### config.mk
export PLATFORM = asap7
export DESIGN_NAME = symbol_depacker
export DESIGN_NICKNAME = d
export VERILOG_FILES = /design/src/rtl/symbol_depacker_pkg.sv /design/src/rtl/symbol_depacker_fifo.sv /design/src/rtl/symbol_depacker.sv
export SDC_FILE = /design/constraint.sdc
export NUM_CORES = 1
export LEC_CHECK = 0
export BUFFER_PORTS_ARGS = -buffer_cell BUFx2_ASAP7_75t_R
export CAP_MARGIN = 0
export CELL_PAD_IN_SITES_DETAIL_PLACEMENT = 0
export CELL_PAD_IN_SITES_GLOBAL_PLACEMENT = 1
export CORE_ASPECT_RATIO = 1.4
export CORE_MARGIN = 1.2
export CORE_UTILIZATION = 42
export CORNER = BC
export DETAILED_ROUTE_END_ITERATION = 12
export PLACE_DENSITY_LB_ADDON = 0.1
export REMOVE_ABC_BUFFERS = 1
export SYNTH_ARGS = -nofsm -noshare
export SYNTH_HDL_FRONTEND = slang
export SYNTH_SLANG_ARGS = --single-unit
export TNS_END_PERCENT = 10
### constraint.sdc
# times in ps, capacitances in fF
create_clock -name clk -period 330 [get_ports clk]
set_clock_uncertainty 5 [all_clocks]
set_input_delay 66 -clock clk [delete_from_list [all_inputs] [get_ports clk]]
set_output_delay 66 -clock clk [all_outputs]
set_load 3 [all_outputs]
### src/rtl/symbol_depacker_pkg.sv
// Shared types and defaults for the QPSK symbol depacker.
package sdr_pkg;

  // Depacker control states.
  typedef enum logic [1:0] {
    ST_IDLE    = 2'd0,
    ST_COLLECT = 2'd1,
    ST_TRAIL   = 2'd2
  } sdr_state_e;

  localparam int FRAME_SYMS_D   = 63;
  localparam int PAYLOAD_SYMS_D = 60;
  localparam int GAP_TIMEOUT_D  = 64;
  localparam int FIFO_DEPTH_D   = 32;

  // One buffered output byte with its frame markers.
  typedef struct packed {
    logic       err;
    logic       last;
    logic [7:0] data;
  } sdr_entry_t;

  // Left-justify a partially filled shift register; zero pending dibits
  // yields the 0x00 abort marker.
  function automatic logic [7:0] pad_partial(input logic [7:0] sr, input logic [1:0] n);
    logic [7:0] res;
    case (n)
      2'd1:    res = {sr[1:0], 6'b0};
      2'd2:    res = {sr[3:0], 4'b0};
      2'd3:    res = {sr[5:0], 2'b0};
      default: res = 8'h00;
    endcase
    return res;
  endfunction

endpackage

### src/rtl/symbol_depacker_fifo.sv
// First-word-fall-through byte buffer with wrap-bit pointers.
module sync_fifo #(
  parameter int DEPTH = 32,
  parameter int WIDTH = 10
) (
  input  logic             clk,
  input  logic             rst,
  input  logic             push,
  input  logic [WIDTH-1:0] push_data,
  input  logic             pop,
  output logic [WIDTH-1:0] pop_data,
  output logic             full,
  output logic             empty
);

  localparam int AW = $clog2(DEPTH);

  logic [AW:0]      wr_ptr_q, wr_ptr_d;
  logic [AW:0]      rd_ptr_q, rd_ptr_d;
  logic [WIDTH-1:0] mem_q [DEPTH];
  logic             do_push;
  logic             do_pop;

  assign empty = (wr_ptr_q == rd_ptr_q);
  assign full  = (wr_ptr_q[AW] != rd_ptr_q[AW]) &&
                 (wr_ptr_q[AW-1:0] == rd_ptr_q[AW-1:0]);

  // A pop frees the slot the same cycle, so a push into a full buffer
  // is taken when the head is leaving.
  assign do_pop  = pop && !empty;
  assign do_push = push && (!full || do_pop);

  assign pop_data = empty ? '0 : mem_q[rd_ptr_q[AW-1:0]];

  // Next pointer values.
  always_comb begin
    wr_ptr_d = wr_ptr_q;
    rd_ptr_d = rd_ptr_q;
    if (do_push) wr_ptr_d = wr_ptr_q + {{AW{1'b0}}, 1'b1};
    if (do_pop)  rd_ptr_d = rd_ptr_q + {{AW{1'b0}}, 1'b1};
  end

  // Pointer registers, cleared by reset.
  always_ff @(posedge clk) begin
    if (!rst) begin
      wr_ptr_q <= '0;
      rd_ptr_q <= '0;
    end else begin
      wr_ptr_q <= wr_ptr_d;
      rd_ptr_q <= rd_ptr_d;
    end
  end

  // Storage write; contents need no reset since pointers gate visibility.
  always_ff @(posedge clk) begin
    if (rst && do_push) mem_q[wr_ptr_q[AW-1:0]] <= push_data;
  end

endmodule

### src/rtl/symbol_depacker.sv
// Packs QPSK dibits MSB-first into bytes, frames them and buffers them
// toward a ready/valid sink.
//
// state   | meaning
// IDLE    | waiting for symbol 1 of a frame
// COLLECT | packing payload dibits, pushing every 4th
// TRAIL   | discarding symbols after the payload up to frame end
module symbol_depacker
  import sdr_pkg::*;
#(
  parameter int FRAME_SYMS   = FRAME_SYMS_D,
  parameter int PAYLOAD_SYMS = PAYLOAD_SYMS_D,
  parameter int GAP_TIMEOUT  = GAP_TIMEOUT_D,
  parameter int FIFO_DEPTH   = FIFO_DEPTH_D
) (
  input  logic       clk,
  input  logic       rst,
  input  logic       in_valid,
  input  logic [1:0] in_data,
  output logic [7:0] out_data,
  output logic       out_valid,
  input  logic       out_ready,
  output logic       out_last,
  output logic       out_err,
  output logic       overflow
);

  localparam int SW = $clog2(FRAME_SYMS + 1);
  localparam int IW = $clog2(GAP_TIMEOUT + 1);
  localparam logic [SW-1:0] PAYLOAD_CNT = SW'(PAYLOAD_SYMS);
  localparam logic [SW-1:0] FRAME_CNT   = SW'(FRAME_SYMS);
  localparam logic [IW-1:0] IDLE_MAX    = IW'(GAP_TIMEOUT);
  localparam logic [IW-1:0] IDLE_LAST   = IW'(GAP_TIMEOUT - 1);

  sdr_state_e    state_q, state_d;
  logic [SW-1:0] sym_cnt_q, sym_cnt_d;
  logic [1:0]    dib_cnt_q, dib_cnt_d;
  logic [7:0]    shift_q, shift_d;
  logic [IW-1:0] idle_cnt_q, idle_cnt_d;
  logic          ovf_q, ovf_d;

  logic [SW-1:0] sym_next;
  logic [7:0]    shift_in;
  logic          timeout;
  logic          push;
  sdr_entry_t    push_entry;
  sdr_entry_t    head_entry;
  logic          fifo_full;
  logic          fifo_empty;

  assign sym_next = sym_cnt_q + {{(SW-1){1'b0}}, 1'b1};
  assign shift_in = {shift_q[5:0], in_data};

  // Timeout fires once, on the clock that takes the idle run to its limit.
  assign timeout = !in_valid && (idle_cnt_q == IDLE_LAST);

  // Idle-gap counter: cleared by any dibit, saturating at the limit.
  always_comb begin
    idle_cnt_d = idle_cnt_q;
    if (in_valid)                    idle_cnt_d = '0;
    else if (idle_cnt_q != IDLE_MAX) idle_cnt_d = idle_cnt_q + {{(IW-1){1'b0}}, 1'b1};
  end

  // Frame FSM: symbol counting, byte assembly and buffer pushes.
  always_comb begin
    state_d    = state_q;
    sym_cnt_d  = sym_cnt_q;
    dib_cnt_d  = dib_cnt_q;
    shift_d    = shift_q;
    push       = 1'b0;
    push_entry = '0;
    case (state_q)
      ST_IDLE: begin
        if (in_valid) begin
          state_d   = ST_COLLECT;
          sym_cnt_d = {{(SW-1){1'b0}}, 1'b1};
          dib_cnt_d = 2'd1;
          shift_d   = {6'b0, in_data};
        end
      end
      ST_COLLECT: begin
        if (in_valid) begin
          sym_cnt_d = sym_next;
          dib_cnt_d = dib_cnt_q + 2'd1;
          shift_d   = shift_in;
          if (dib_cnt_q == 2'd3) begin
            push            = 1'b1;
            push_entry.data = shift_in;
            if (sym_next == PAYLOAD_CNT) begin
              push_entry.last = 1'b1;
              dib_cnt_d       = 2'd0;
              shift_d         = 8'h00;
              if (PAYLOAD_SYMS == FRAME_SYMS) begin
                state_d   = ST_IDLE;
                sym_cnt_d = '0;
              end else begin
                state_d = ST_TRAIL;
              end
            end
          end
        end else if (timeout) begin
          push            = 1'b1;
          push_entry.err  = 1'b1;
          push_entry.last = 1'b1;
          push_entry.data = pad_partial(shift_q, dib_cnt_q);
          state_d         = ST_IDLE;
          sym_cnt_d       = '0;
          dib_cnt_d       = 2'd0;
          shift_d         = 8'h00;
        end
      end
      ST_TRAIL: begin
        if (in_valid) begin
          sym_cnt_d = sym_next;
          if (sym_next == FRAME_CNT) begin
            state_d   = ST_IDLE;
            sym_cnt_d = '0;
          end
        end else if (timeout) begin
          state_d   = ST_IDLE;
          sym_cnt_d = '0;
        end
      end
      default: begin
        state_d   = ST_IDLE;
        sym_cnt_d = '0;
        dib_cnt_d = 2'd0;
        shift_d   = 8'h00;
      end
    endcase
  end

  // A push into a full buffer is lost only when the head is not leaving.
  always_comb begin
    ovf_d = ovf_q;
    if (push && fifo_full && !out_ready) ovf_d = 1'b1;
  end

  // Control registers.
  always_ff @(posedge clk) begin
    if (!rst) begin
      state_q    <= ST_IDLE;
      sym_cnt_q  <= '0;
      dib_cnt_q  <= 2'd0;
      shift_q    <= 8'h00;
      idle_cnt_q <= '0;
      ovf_q      <= 1'b0;
    end else begin
      state_q    <= state_d;
      sym_cnt_q  <= sym_cnt_d;
      dib_cnt_q  <= dib_cnt_d;
      shift_q    <= shift_d;
      idle_cnt_q <= idle_cnt_d;
      ovf_q      <= ovf_d;
    end
  end

  sync_fifo #(
    .DEPTH (FIFO_DEPTH),
    .WIDTH (10)
  ) u_fifo (
    .clk       (clk),
    .rst       (rst),
    .push      (push),
    .push_data (push_entry),
    .pop       (out_ready),
    .pop_data  (head_entry),
    .full      (fifo_full),
    .empty     (fifo_empty)
  );

  // Outputs are forced quiet while reset is held, before the first edge too.
  assign out_valid = rst & ~fifo_empty;
  assign out_data  = rst ? head_entry.data : 8'h00;
  assign out_last  = rst & head_entry.last;
  assign out_err   = rst & head_entry.err;
  assign overflow  = rst & ovf_q;

endmodule

### asap7_excerpts/config.mk
# Some lines of asap7/config.mk
# A value set with ?= is a default, which the design's own settings replace.
export DONT_USE_CELLS          = *x1p*_ASAP7* *xp*_ASAP7*
export DONT_USE_CELLS          += SDF* ICG*
export IO_PLACER_H             ?= M4
export IO_PLACER_V             ?= M5
export MIN_ROUTING_LAYER       ?= M2
export MIN_CLK_ROUTING_LAYER   ?= M4
export MAX_ROUTING_LAYER       ?= M7
### asap7_excerpts/tech.lef
# Some lines of asap7/lef/asap7_tech_1x_201209.lef
LAYER M2
  TYPE ROUTING ;
  DIRECTION HORIZONTAL ;
  WIDTH 0.018 ;
  PITCH 0.045 0.036 ;
END M2
LAYER M3
  TYPE ROUTING ;
  DIRECTION VERTICAL ;
  PITCH 0.036 ;
  WIDTH 0.018 ;
END M3
LAYER M4
  TYPE ROUTING ;
  DIRECTION HORIZONTAL ;
  PITCH 0.048 ;
  WIDTH 0.024 ;
END M4
LAYER M5
  TYPE ROUTING ;
  DIRECTION VERTICAL ;
  PITCH 0.048 ;
  WIDTH 0.024 ;
END M5
LAYER M6
  TYPE ROUTING ;
  DIRECTION HORIZONTAL ;
  PITCH 0.064 ;
  WIDTH 0.032 ;
END M6
LAYER M7
  TYPE ROUTING ;
  DIRECTION VERTICAL ;
  PITCH 0.064 ;
  WIDTH 0.032 ;
  TYPE ROUTING ;
  DIRECTION VERTICAL ;
END M7
# Some lines of asap7/lef/asap7sc7p5t_28_R_1x_220121a.lef
SITE asap7sc7p5t
  CLASS CORE ;
  SIZE 0.054 BY 0.270 ;
END asap7sc7p5t
### asap7_excerpts/setRC.tcl
# Some lines of asap7/setRC.tcl
# Resistance in kohm and capacitance in fF, per um of wire. Final timing uses extracted values instead.
set_layer_rc -layer M2 -resistance 4.62311E-02 -capacitance 1.84542E-01
set_layer_rc -layer M3 -resistance 3.63251E-02 -capacitance 1.53955E-01
set_layer_rc -layer M4 -resistance 2.03083E-02 -capacitance 1.89434E-01
set_layer_rc -layer M5 -resistance 1.93005E-02 -capacitance 1.71593E-01
set_layer_rc -layer M6 -resistance 1.18619E-02 -capacitance 1.76146E-01
set_layer_rc -layer M7 -resistance 1.25311E-02 -capacitance 1.47030E-01
set_wire_rc -signal -resistance 3.23151E-02 -capacitance 1.73323E-01
set_wire_rc -clock -resistance 5.13971E-02 -capacitance 1.44549E-01
### asap7_excerpts/cells.lib
/* Excerpt of the cell library that the flow read, with its values unchanged. It holds, for a
   selection of cell families, the type with the most instances after synthesis (run 1). It also
   covers part of the worst setup path after synthesis (run 1). Delay tables are given for some arcs
   of that path, cut to the rows and columns near its slews and loads. Of an arc's conditions, only
   those that set its delay on the path are kept. Further tables are examples, with their first few
   index points only. All files have the units and conditions of the first. Other cells, attributes
   and tables are omitted. */
/* asap7/lib/NLDM/asap7sc7p5t_AO_RVT_FF_nldm_211120.lib.gz */
library (asap7sc7p5t_AO_RVT_FF_nldm_211120) {
  delay_model : table_lookup;
  capacitive_load_unit (1,ff);
  leakage_power_unit : "1pW";
  time_unit : "1ps";
  voltage_unit : "1V";
  nom_temperature : 0;
  nom_voltage : 0.77;
  operating_conditions (PVT_0P77V_0C) {
    process : 1;
    temperature : 0;
    voltage : 0.77;
  }
  lu_table_template (delay_template_7x7_x1) {
    variable_1 : input_net_transition;
    variable_2 : total_output_net_capacitance;
  }
  cell (AOI21x1_ASAP7_75t_R) {
    area : 0.11664;
    pin (Y) {
      direction : output;
      function : "(!A1 * !B) + (!A2 * !B)";
      timing () {
        related_pin : "A2";
        timing_sense : negative_unate;
        timing_type : combinational;
        cell_rise (delay_template_7x7_x1) {
          index_1 ("20, 40");
          index_2 ("0.36, 0.72, 1.44");
          values ( \
            "9.39493, 10.5845, 12.7651", \
            "11.7534, 13.1869, 15.8286" \
          );
        }
      }
    }
    pin (A1) {
      direction : input;
      capacitance : 1.23979;
    }
    pin (A2) {
      direction : input;
      capacitance : 1.08977;
    }
    pin (B) {
      direction : input;
      capacitance : 1.24162;
    }
  }
}
/* asap7/lib/NLDM/asap7sc7p5t_INVBUF_RVT_FF_nldm_220122.lib.gz */
library (asap7sc7p5t_INVBUF_RVT_FF_nldm_211120) {
  lu_table_template (delay_template_7x7_x1) {
    variable_1 : input_net_transition;
    variable_2 : total_output_net_capacitance;
  }
  cell (BUFx2_ASAP7_75t_R) {
    area : 0.0729;
    pin (Y) {
      direction : output;
      function : "A";
      timing () {
        related_pin : "A";
        timing_sense : positive_unate;
        timing_type : combinational;
        cell_rise (delay_template_7x7_x1) {
          index_1 ("5, 10, 20");
          index_2 ("5.76, 11.52");
          values ( \
            "19.2469, 27.0069", \
            "20.7855, 28.5441", \
            "23.4934, 31.2509" \
          );
        }
        cell_fall (delay_template_7x7_x1) {
          index_1 ("5, 10, 20");
          index_2 ("1.44, 2.88, 5.76, 11.52, 23.04, 46.08");
          values ( \
            "13.3951, 15.6055, 19.421, 26.363, 39.8217, 66.6058", \
            "15.033, 17.2451, 21.0313, 27.9712, 41.4448, 68.2199", \
            "18.1586, 20.3794, 24.1683, 31.066, 44.5322, 71.325" \
          );
        }
      }
    }
    pin (A) {
      direction : input;
      capacitance : 0.577042;
    }
  }
  cell (INVx1_ASAP7_75t_R) {
    area : 0.04374;
    pin (Y) {
      direction : output;
      function : "!A";
      timing () {
        related_pin : "A";
        timing_sense : negative_unate;
        timing_type : combinational;
        cell_fall (delay_template_7x7_x1) {
          index_1 ("20, 40");
          index_2 ("2.88, 5.76");
          values ( \
            "14.3589, 21.2492", \
            "18.6943, 27.2499" \
          );
        }
      }
    }
    pin (A) {
      direction : input;
      capacitance : 0.683716;
    }
  }
}
/* asap7/lib/NLDM/asap7sc7p5t_OA_RVT_FF_nldm_211120.lib.gz */
library (asap7sc7p5t_OA_RVT_FF_nldm_211120) {
  lu_table_template (delay_template_7x7_x1) {
    variable_1 : input_net_transition;
    variable_2 : total_output_net_capacitance;
  }
  power_lut_template (power_template_7x7_x1) {
    variable_1 : input_transition_time;
    variable_2 : total_output_net_capacitance;
  }
  cell (OA22x2_ASAP7_75t_R) {
    area : 0.1458;
    pin (Y) {
      direction : output;
      function : "(A1 * B1) + (A1 * B2) + (A2 * B1) + (A2 * B2)";
      timing () {
        related_pin : "A2";
        timing_sense : positive_unate;
        timing_type : combinational;
        when : "(!A1 * B1 * !B2)";
        cell_fall (delay_template_7x7_x1) {
          index_1 ("10, 20");
          index_2 ("1.44, 2.88");
          values ( \
            "19.0235, 21.6245", \
            "21.9577, 24.5507" \
          );
        }
      }
    }
    pin (A1) {
      direction : input;
      capacitance : 0.610814;
    }
    pin (A2) {
      direction : input;
      capacitance : 0.649591;
    }
    pin (B1) {
      direction : input;
      capacitance : 0.563203;
    }
    pin (B2) {
      direction : input;
      capacitance : 0.618206;
    }
  }
  cell (OA31x2_ASAP7_75t_R) {
    area : 0.2187;
    pin (Y) {
      direction : output;
      function : "(A1 * B1) + (A2 * B1) + (A3 * B1)";
      timing () {
        related_pin : "B1";
        timing_sense : positive_unate;
        timing_type : combinational;
        when : "(A1 * !A2 * !A3)";
        cell_fall (delay_template_7x7_x1) {
          index_1 ("20, 40");
          index_2 ("5.76, 11.52");
          values ( \
            "31.5965, 39.3382", \
            "38.0331, 45.8319" \
          );
        }
      }
    }
    pin (A1) {
      direction : input;
      capacitance : 0.976859;
    }
    pin (A2) {
      direction : input;
      capacitance : 0.981166;
    }
    pin (A3) {
      direction : input;
      capacitance : 1.15869;
    }
    pin (B1) {
      direction : input;
      capacitance : 0.556164;
    }
  }
  cell (OAI21x1_ASAP7_75t_R) {
    area : 0.11664;
    leakage_power () {
      value : 91.5746;
    }
    pin (Y) {
      direction : output;
      function : "(!A1 * !A2) + (!B)";
      internal_power () {
        related_pin : "B";
        when : "(!A1 * A2)";
        rise_power (power_template_7x7_x1) {
          index_1 ("5, 10");
          index_2 ("0.72, 1.44, 2.88");
          values ( \
            "0.448331, 0.457, 0.469057", \
            "0.437945, 0.443176, 0.454229" \
          );
        }
      }
    }
    pin (A1) {
      direction : input;
      capacitance : 1.23921;
    }
    pin (A2) {
      direction : input;
      capacitance : 1.07892;
    }
    pin (B) {
      direction : input;
      capacitance : 1.37889;
    }
  }
}
/* asap7/lib/NLDM/asap7sc7p5t_SIMPLE_RVT_FF_nldm_211120.lib.gz */
library (asap7sc7p5t_SIMPLE_RVT_FF_nldm_250407) {
  lu_table_template (delay_template_7x7) {
    variable_1 : input_net_transition;
    variable_2 : total_output_net_capacitance;
  }
  cell (OR4x1_ASAP7_75t_R) {
    area : 0.10206;
    cell_leakage_power : 68.2901;
    leakage_power () {
      value : 68.2901;
    }
    pin (Y) {
      direction : output;
      function : "(A) + (B) + (C) + (D)";
      timing () {
        related_pin : "D";
        timing_sense : positive_unate;
        timing_type : combinational;
        cell_fall (delay_template_7x7) {
          index_1 ("10, 20, 40, 80");
          index_2 ("1.44, 2.88");
          values ( \
            "29.148, 33.85", \
            "30.6621, 35.3639", \
            "33.0999, 37.8695", \
            "36.5843, 41.473" \
          );
        }
      }
    }
    pin (A) {
      direction : input;
      capacitance : 0.65693;
    }
    pin (B) {
      direction : input;
      capacitance : 0.613645;
    }
    pin (C) {
      direction : input;
      capacitance : 0.612334;
    }
    pin (D) {
      direction : input;
      capacitance : 0.630443;
    }
  }
}
/* asap7/lib/NLDM/asap7sc7p5t_SEQ_RVT_FF_nldm_220123.lib */
library (asap7sc7p5t_SEQ_RVT_FF_nldm_220123) {
  power_lut_template (passive_power_template_7x1) {
    variable_1 : input_transition_time;
  }
  cell (DFFHQNx1_ASAP7_75t_R) {
    area : 0.2916;
    leakage_power () {
      value : 150.698;
    }
    pin (QN) {
      direction : output;
      function : "IQN";
    }
    pin (CLK) {
      direction : input;
      capacitance : 0.52201;
      internal_power () {
        when : "(!D * !QN)";
        fall_power (passive_power_template_7x1) {
          index_1 ("5, 10");
          values ( \
            "0.729938, 0.724046" \
          );
        }
      }
    }
    pin (D) {
      direction : input;
      capacitance : 0.62135;
    }
    ff (IQN,IQNN) {
      clocked_on : "CLK";
      next_state : "!D";
    }
  }
}
Cells and area after synthesis (run 1), for the excerpt's cell types --
Cells by type:
- DFFHQNx1 | count 361, area of all instances 105.268 um2
- OAI21x1 | count 223, area of all instances 26.011 um2
- OR4x1 | count 222, area of all instances 22.657 um2
- BUFx2 | count 208, area of all instances 15.163 um2
- INVx1 | count 188, area of all instances 8.223 um2
- AOI21x1 | count 103, area of all instances 12.014 um2
- OA31x2 | count 97, area of all instances 21.214 um2
- OA22x2 | count 5, area of all instances 0.729 um2
- types not in the excerpt (30) | count 659, area of all instances 70.057 um2
- total | count 2066, area of all instances 281.336 um2

Worst setup path after synthesis (run 1), arc by arc --
No wires, ideal clock.
Start of the path: kind input port to flip-flop, input arrival 66.0 ps
Arc by arc:
- BUFx2 | timing arc A->Y, transitions rise->rise, input transition 0.0 ps, fanout 9, load capacitance 6.74 fF, cell delay 19.0 ps
- INVx1 | timing arc A->Y, transitions rise->fall, input transition 22.8 ps, fanout 7, load capacitance 4.45 fF, cell delay 18.9 ps
- OA31x2 | timing arc B1->Y, transitions fall->fall, input transition 25.8 ps, fanout 9, load capacitance 5.95 fF, cell delay 33.7 ps
- OR4x1 | timing arc D->Y, transitions fall->fall, input transition 20.8 ps, fanout 3, load capacitance 1.95 fF, cell delay 32.4 ps
- OA22x2 | timing arc A2->Y, transitions fall->fall, input transition 16.2 ps, fanout 1, load capacitance 0.58 fF, cell delay 19.3 ps
- BUFx2 | timing arc A->Y, transitions fall->fall, input transition 7.0 ps, fanout 5, load capacitance 4.21 fF, cell delay 18.0 ps
- BUFx2 | timing arc A->Y, transitions fall->fall, input transition 13.6 ps, fanout 10, load capacitance 12.10 fF, cell delay 29.8 ps
- AOI21x1 | timing arc A2->Y, transitions fall->rise, input transition 32.6 ps, fanout 1, load capacitance 0.62 fF, cell delay 11.9 ps
End of the path: data arrival time 249.0 ps, data required time 310.6 ps, setup slack 61.6 ps

==> metrics.txt, run 1 <==
routed vias=20,100; Site Rows=112; Fin. Hold Viols=0; final worst slack=-40.1 ps; dpl hpwl=4.73 mm; core footprint=660 um2; RSZ-0062 raised after global routing=true; largest net degree at the start of global routing=78; Die Wd=24.3 um; Largest delay share family, worst path=compound AO/OA/AOI/OAI gates; DRT iter0 DRCs=484; FF-to-FF setup slack=32 ps; slowest CP cell=DFFHQNx3; synth unique cells=38; clock sinks=361; M3 wire length=4.04 mm; worst IR drop on VDD=15.3 mV; antenna cells=0; TritonCTS clock tree=done; Worst-Skew Late Latency=72 ps; post-synthesis cell count=2,066; warnings from Yosys=1; Critical R2R Launch=idle_cnt_q[0]; CTS Buf Count=20; hold crit path type=in -> reg; Die Height=33.0 um; Final ANT Viol Nets=0; commonest non-fill, non-tap cell in the layout=DFFHQNx1; Max-slew headroom=0.601; top cell type's share of synthesized area=0.374; post-route insts no fill=2,215; I/O Pins=18; DIE AREA=802 um2; Avg WL per Cell=3.42 um; worst-path fanout max=21; Worst path depth=7; Final Core Density=0.443; drt pass-1 iters=4; Arr. time, crit path=299 ps; result of the run=complete, but fails checks; FF-to-FF End=u_fifo.mem_q[23][2]; Mean Syn Cell Area=0.136 um2; vias in the first global route=17,500; first-pass GRT wire length=11.0 mm; DR WL M4=489 um; CP startpoint kind=flop; Reg2Reg Depth=6; Leak=216 nW; final total power=3.05 mW; Remaining Overflow, GRT=0; Max Slew Vio Count=0; Area contributors post-synth=DFFHQNx1 (37%), OAI21x1 (9.2%), OR4x1 (8.1%); CP max stage delay=60 ps; Clock Tree Buf Depth=3; WL final=7.58 mm; Nets=1,984; final worst path period need=370 ps; dpl cells=2,170; DRT M2 WL=2.99 mm; flip-flop and latch count after synthesis=361; Layout Area Growth over Synthesis=3.90%; share of cells above drive strength 1=0.279; Setup crit end=out_data[4]; WS Path Type=reg -> out; most frequent cells in the layout=DFFHQNx1 (358), OAI21x1 (223), OR4x1 (222); CTS clk-pin slew, worst paths=18 ps; post-synthesis sequential area ratio=0.374; critical path endpoint category=primary output; Worst Path Required=259 ps; final RePlAce weighted congestion=0.561; Pwr Density=10,400 nW/um2; Final setup viols=10; CTS H-tree lvls=1; Mapped Area=281 um2; Synth area leader=DFFHQNx1; initial core utilization=0.426; IO Port Bufs=17; Max Clk Rate=2700 MHz; period utilisation layout=1.12; DRC=0; Max Cap Violations=0; CP Cell Sequence=BUFx12f, BUFx6f, OA211x2, OA33x2, AO21x1, AND3x2, BUFx3; failing checks=negative setup slack; drt via density=9.06; Root Buffer=BUFx8; gr usage total=0.110; Slew @ Worst Pin=128 ps; crit path buf inv count=3
## power by group
group          leakage, nW  internal (mW)  switching [mW]  total (mW)
sequential            46.5           1.65         0.00634        1.65
combinational          161         0.0268          0.0376      0.0646
clock                 8.55          0.729           0.605        1.33
## how the worst min path moves through the flow
stage	from	to	slack (ps)	cells past startpoint
after global placement	u_fifo.mem_q[19][3]	u_fifo.mem_q[19][3]	30	1
after CTS	in_valid	idle_cnt_q[6]	4	2
after floorplan	u_fifo.mem_q[10][8]	u_fifo.mem_q[10][8]	29	1
final	in_valid	idle_cnt_q[6]	4	2
after detailed placement	u_fifo.mem_q[7][3]	u_fifo.mem_q[7][3]	30	1
after global routing	in_valid	idle_cnt_q[6]	3	2
## stage by stage
step	setup TNS [ps]	worst slack, ps	cell area [um2]	hold slack (ps)
2_1_floorplan	-193030	-636	260	29.0
3_3_place_gp	0	20.8	281	29.6
3_5_place_dp	0	20.4	281	29.9
4_1_cts	-352	-36.9	292	3.64
5_1_grt	-459	-46.9	292	2.96
6_report	-378	-40.1	292	3.72
## state kept, by name (all words and copies together) (netlist names), named ones only
name,flops
ovf_q,1
idle_cnt_q,7
dib_cnt_q,2
sym_cnt_q,6
shift_q,6
u_fifo.wr_ptr_q,6
u_fifo.rd_ptr_q,6
u_fifo.mem_q,320
state_q,2
## layout make-up
| cell class | count | area, um2 |
|---|---|---|
| inverter | 188 | 8.28 |
| multi-input combinational | 1265 | 147 |
| fill | 3282 | 367 |
| clock buffer | 33 | 8.60 |
| clock inverter | 2 | 0.146 |
| tap | 224 | 6.53 |
| timing repair buffer | 142 | 16.7 |
| sequential | 361 | 105 |
## cells by family after synthesis
kind of cell	count (synthesis)	share of synthesized area
fa+ha+maj	1	0.000466
simple gates	549	0.184
buf+inv	440	0.105
compound gates	705	0.330
xor+xnor	10	0.00570
flops	361	0.374
## layer usage
layer  vias up  global-route usage  share of wire
M1        7303                   -              -
M2       11700               0.258           0.39
M3         958               0.246           0.53
M4          49              0.0144          0.065
M5           0              0.0107         0.0090
M6           0                   0              0
M7           -                   0              0
## what timing repair did
item / 4_1_cts / 5_1_grt
endpoints found under the setup margin: 11 / 11
endpoints found under the hold margin: 0 / 0
cloned: 4 / 1
gates resized for setup: 54 / 2
setup buffers: 4 / 1
hold buffers: 0 / 0
pin swaps: 10 / 4
## cell usage after synthesis
cell,instances
OAI21x1,223
NOR2x1,11
OR4x1,222
BUFx2,208
AO32x1,4
XOR2x2,3
AO33x2,1
AO221x1,2
AO31x2,1
MAJx2,1
OA33x2,40
AO211x2,1
BUFx3,5
BUFx4f,3
AND4x1,16
AOI211x1,3
AOI21x1,103
INVx1,188
OR5x1,5
OR2x2,7
NAND2x1,176
AND3x1,65
AO22x1,1
OA31x2,97
BUFx6f,35
AO21x1,39
OAI22x1,4
AOI221x1,2
AND5x2,1
OA211x2,166
BUFx12f,1
OA22x2,5
XNOR2x2,7
AND2x2,20
AND5x1,1
OA21x2,13
DFFHQNx1,361
OR3x1,25
(Power assumes the default switching activity.)
==> inputs of run 2 (changes only) <==
--- a/config.mk
+++ b/config.mk
@@ -13,6 +13,7 @@
 export CORE_MARGIN = 1.2
 export CORE_UTILIZATION = 42
 export CORNER = BC
+export CTS_BUF_LIST = BUFx8_ASAP7_75t_R BUFx16f_ASAP7_75t_R
 export DETAILED_ROUTE_END_ITERATION = 12
 export PLACE_DENSITY_LB_ADDON = 0.1
 export REMOVE_ABC_BUFFERS = 1
==> metrics.txt, run 2 (synthesis results as in run 1) <==
post-route insts no fill=2,215; dpl cells=2,170; Fin. Hold Viols=0; CTS H-tree lvls=1; final RePlAce weighted congestion=0.561; crit path buf inv count=2; DR WL M4=481 um; pre-CTS setup slack=20.4 ps; Clock Tree Buf Depth=3; share of cells above drive strength 1=0.277; CP Cell Sequence=BUFx16f, OA211x2, OA33x2, AO21x1, AND3x2, BUFx3; Largest delay share family, worst path=compound AO/OA/AOI/OAI gates; RSZ-0062 raised after global routing=true; DRT iter0 DRCs=533; period utilisation layout=1.12; Root Buffer=BUFx8; Max Cap Violations=0; Site Rows=112; Die Wd=24.3 um; IO Port Bufs=17; final worst path period need=371 ps; core footprint=660 um2; M3 wire length=4.05 mm; WS Path Type=reg -> out; CTS Buf Count=20; Remaining Overflow, GRT=0; Max Clk Rate=2700 MHz; DRT M2 WL=2.98 mm; Leak=216 nW; area of the multi-input gates=147 um2; max reg flops=320; Max Slew Vio Count=0; routed vias=20,000; DIE AREA=802 um2; WL final=7.59 mm; largest net degree at the start of global routing=78; CP startpoint kind=flop; TritonCTS clock tree=done; clock sinks=361; Final setup viols=10; FF/Latch Area=105 um2; drt via density=9.01; Worst-Skew Late Latency=72 ps; worst-path fanout max=40; failing checks=negative setup slack; # fillers=3,289; DRC=0; drt pass-1 iters=4; Nets=1,984; slowest CP cell=DFFHQNx2; Avg WL per Cell=3.42 um; I/O Pins=18; Pwr Density=10,300 nW/um2; Max-slew headroom=0.580; result of the run=complete, but fails checks; initial core utilization=0.426; final worst slack=-41.0 ps; critical path endpoint category=primary output; Final ANT Viol Nets=0; FF-to-FF setup slack=27 ps; gr usage total=0.110; commonest non-fill, non-tap cell in the layout=DFFHQNx1; Die Height=33.0 um; hold crit path type=in -> reg; antenna cells=0; vias in the first global route=17,500; count of hold-fix buffers inserted at cts=0; Arr. time, crit path=300 ps; first-pass GRT wire length=11.0 mm; most frequent cells in the layout=DFFHQNx1 (358), OAI21x1 (223), OR4x1 (222); dpl hpwl=4.73 mm; CTS clk-pin slew, worst paths=14 ps; Worst Path Required=259 ps; Layout Area Growth over Synthesis=3.75%; CP max stage delay=58 ps; Slew @ Worst Pin=134 ps; worst IR drop on VDD=13.2 mV
run 2: cell types whose count changed in the layout (fill, tap and decap cells not counted), moves of 3 or more:
cell and change:
BUFx2 -4, BUFx4f -4, BUFx8 +4, INVx1 +4, BUFx16f +3, BUFx24 -3
run 2: per-stage QoR:
stage	TNS [ps]	cell area (um2)	hold slack [ps]	power, mW	utilization
after floorplan	-193030	260	29.0	1.76	-
after global placement	0	281	29.6	1.78	0.425
after detailed placement	0	281	29.9	1.78	0.425
after CTS	-354	292	3.65	3.02	0.442
after global routing	-458	292	2.97	3.06	0.442
final	-371	292	6.65	3.00	0.442
run 2: layout make-up:
type / count / area share
clock buffers: 28 / 0.0273
flip-flops and latches: 361 / 0.361
well taps: 224 / 0.0224
repair buffers: 142 / 0.0572
multi-input cells: 1265 / 0.503
clock inverters: 7 / 0.00130
inverters: 188 / 0.0284
run 2: worst paths after layout:
| kind | from | endpoint | cells past startpoint |
|---|---|---|---|
| setup / recovery | flop | out_data[6] | 6 |
| hold / removal | in_valid | idle_cnt_q[6] | 2 |
| setup reg to reg | idle_cnt_q[0] | u_fifo.mem_q[20][9] | 6 |
| hold reg to reg | u_fifo.mem_q[22][0] | u_fifo.mem_q[22][0] | 1 |
run 2: report_power, final:
part / internal (mW) / switching, mW / total, mW
sequential: 1.65 / 0.00636 / 1.65
clock: 0.682 / 0.603 / 1.29
combinational: 0.0268 / 0.0376 / 0.0646
total: 2.36 / 0.647 / 3.00
run 2: repair_timing:
item,CTS,global route
endpoints found under the hold margin,0,0
setup buffers,4,1
setup endpoints to repair,11,11
pin swaps,10,4
gates resized for setup,54,2
cloned,4,1
run 2: metal layers:
layer | GRT usage | vias to the layer above | part of all wire
M1 | - | 7303 | -
M3 | 0.246 | 979 | 0.53
M6 | 0 | 0 | 0
M2 | 0.259 | 11600 | 0.39
M4 | 0.0144 | 63 | 0.063
M7 | 0 | - | 0
M5 | 0.0107 | 0 | 0.0099
==> inputs of run 3 (changes only) <==
--- a/config.mk
+++ b/config.mk
@@ -6,7 +6,6 @@
 export NUM_CORES = 1
 export LEC_CHECK = 0
 export BUFFER_PORTS_ARGS = -buffer_cell BUFx2_ASAP7_75t_R
-export CAP_MARGIN = 0
 export CELL_PAD_IN_SITES_DETAIL_PLACEMENT = 0
 export CELL_PAD_IN_SITES_GLOBAL_PLACEMENT = 1
 export CORE_ASPECT_RATIO = 1.4
@@ -19,5 +18,7 @@
 export REMOVE_ABC_BUFFERS = 1
 export SYNTH_ARGS = -nofsm -noshare
 export SYNTH_HDL_FRONTEND = slang
+export SYNTH_HIERARCHICAL = 1
+export SYNTH_MINIMUM_KEEP_SIZE = 0
 export SYNTH_SLANG_ARGS = --single-unit
 export TNS_END_PERCENT = 10
==> metrics.txt, run 3 <==
Synth Flop Type=DFFHQNx1; drt pass-1 iters=4; IO Port Bufs=17; Final setup viols=10; Mapped Area=262 um2; flip-flop and latch count after synthesis=361; routed vias=19,000; TritonCTS clock tree=done; Root Buffer=BUFx8; synth unique cells=44; Mean Syn Cell Area=0.121 um2; Max Slew Vio Count=0; DR WL M4=439 um; post-synthesis sequential area ratio=0.401; DIE AREA=752 um2; final total power=2.83 mW; share of cells above drive strength 1=0.278; warnings from Yosys=33; Max Cap Violations=0; antenna cells=0; DRC=0; Nets=2,129; initial core utilization=0.427; Area contributors post-synth=DFFHQNx1 (40%), AND3x1 (9.1%), OA211x2 (7.6%); top cell type's share of synthesized area=0.401; hold crit path type=in -> reg; top post-synthesis cells by count=DFFHQNx1 (361), INVx1 (357), AND3x1 (274); core footprint=614 um2; Max-slew headroom=0.592; area of the multi-input gates=125 um2; I/O Pins=18; WS Path Type=reg -> out; Leak=210 nW; CP Cell Sequence=BUFx4f, BUFx4f, NAND2x1, OA211x2, OA33x2, AO33x2, AND2x2, BUFx2; WL final=6.98 mm; pre-CTS setup slack=17.4 ps; vias in the first global route=16,300; count of hold-fix buffers inserted at cts=0; RSZ-0062 raised after global routing=true; CTS H-tree lvls=1; commonest non-fill, non-tap cell in the layout=DFFHQNx1; critical path endpoint category=primary output; Clock Tree Buf Depth=3; Arr. time, crit path=307 ps; final RePlAce weighted congestion=0.569; Worst Path Required=259 ps; period utilisation layout=1.15; Slew @ Worst Pin=131 ps; Pwr Density=10,200 nW/um2; most frequent cells in the layout=DFFHQNx1 (359), INVx1 (357), AND3x1 (274); worst IR drop on VDD=6.40 mV; Fin. Hold Viols=0; CTS Buf Count=19; post-synthesis cell count=2,166; cell with the most instances after synthesis=DFFHQNx1; Layout Area Growth over Synthesis=5.25%; dpl hpwl=4.47 mm; gr usage total=0.104; clock sinks=361; final worst path period need=378 ps; DRT M2 WL=2.74 mm; fraction of registers with async set/reset=0; CTS clk-pin slew, worst paths=16 ps; FF/Latch Area=105 um2; # fillers=3,182; DRT iter0 DRCs=562; Worst-Skew Late Latency=70 ps; first-pass GRT wire length=9.85 mm; worst-path fanout max=12; Synth area leader=DFFHQNx1; result of the run=complete, but fails checks; Site Rows=108; cell mode on critical path=BUFx4f; Final ANT Viol Nets=0; max reg flops=320; drt via density=8.07; slowest CP cell=DFFHQNx3; Avg WL per Cell=2.97 um; M3 wire length=3.69 mm; CP startpoint kind=flop; Die Wd=23.5 um; Remaining Overflow, GRT=0; final worst slack=-47.9 ps; failing checks=negative setup slack; CP max stage delay=57 ps; largest net degree at the start of global routing=81; Max Clk Rate=2650 MHz; Die Height=32.0 um
[run 3: worst max-delay path: cells and delay by family (launching register included)]
| kind | cells | cell delay [ps] |
|---|---|---|
| DFF | 1 | 57 |
| AOI/OAI and AO/OA | 3 | 87 |
| and+or+nand+nor | 2 | 23 |
| buffers and inverters | 3 | 67 |
[run 3: per-stage QoR]
| stage | instances | TNS (ps) | instance area, um2 | util | hold WS (ps) |
|---|---|---|---|---|---|
| 2_1_floorplan | 1979 | -21828 | 246 | - | 38.6 |
| 3_3_place_gp | 2298 | 0 | 263 | 0.429 | 39.6 |
| 3_5_place_dp | 2298 | 0 | 263 | 0.429 | 39.6 |
| 4_1_cts | 2333 | -488 | 272 | 0.443 | 5.51 |
| 5_1_grt | 2349 | -538 | 276 | 0.450 | 5.13 |
| 6_report | 2349 | -458 | 276 | 0.450 | 9.70 |
[run 3: routing by layer]
| layer | vias to the layer above | share of wire | GRT usage |
|---|---|---|---|
| M4 | 55 | 0.063 | 0.0127 |
| M7 | - | 0 | 0 |
| M5 | 0 | 0.016 | 0.0150 |
| M2 | 10800 | 0.39 | 0.239 |
| M6 | 0 | 0 | 0 |
| M3 | 897 | 0.53 | 0.233 |
| M1 | 7219 | - | - |
[run 3: report_power, final]
group          internal [mW]  switching (mW)
registers               1.65         0.00407
logic                 0.0178          0.0291
clock network          0.538           0.591
[run 3: logic make-up (layout without fill, tap and decap cells)]
group / count (synthesis) / in the layout / synth area share
compound gates: 645 / 645 / 0.263
simple gates: 600 / 600 / 0.205
buf+inv: 545 / 512 / 0.122
flops: 361 / 361 / 0.401
xor+xnor: 14 / 14 / 0.00861
fa+ha+maj: 1 / 1 / 0.000500
[run 3: area by class of cell]
cell class	count	share of cell area
clock buffer	22	0.0224
clock inverter	9	0.00227
inverter	358	0.0569
multi-input combinational	1260	0.454
sequential	361	0.381
tap	216	0.0228
timing repair buffer	123	0.0598
[run 3: what timing repair did]
| item | CTS | global route |
|---|---|---|
| gates cloned | 3 | 11 |
| endpoints found under the setup margin | 10 | 10 |
| setup buffers | 1 | 6 |
| pin swaps | 3 | 30 |
| gates resized for setup | 28 | 35 |
[run 3: worst paths after layout]
path / startpoint / end / slack (ps) / cells past startpoint
max: flop / out_data[6] / -48 / 8
max reg2reg: idle_cnt_q[4] / u_fifo/mem_q[0][5] / 12 / 9
min: in_data[1] / shift_q[1] / 10 / 2
min reg2reg: u_fifo/mem_q[30][5] / u_fifo/mem_q[30][5] / 40 / 2
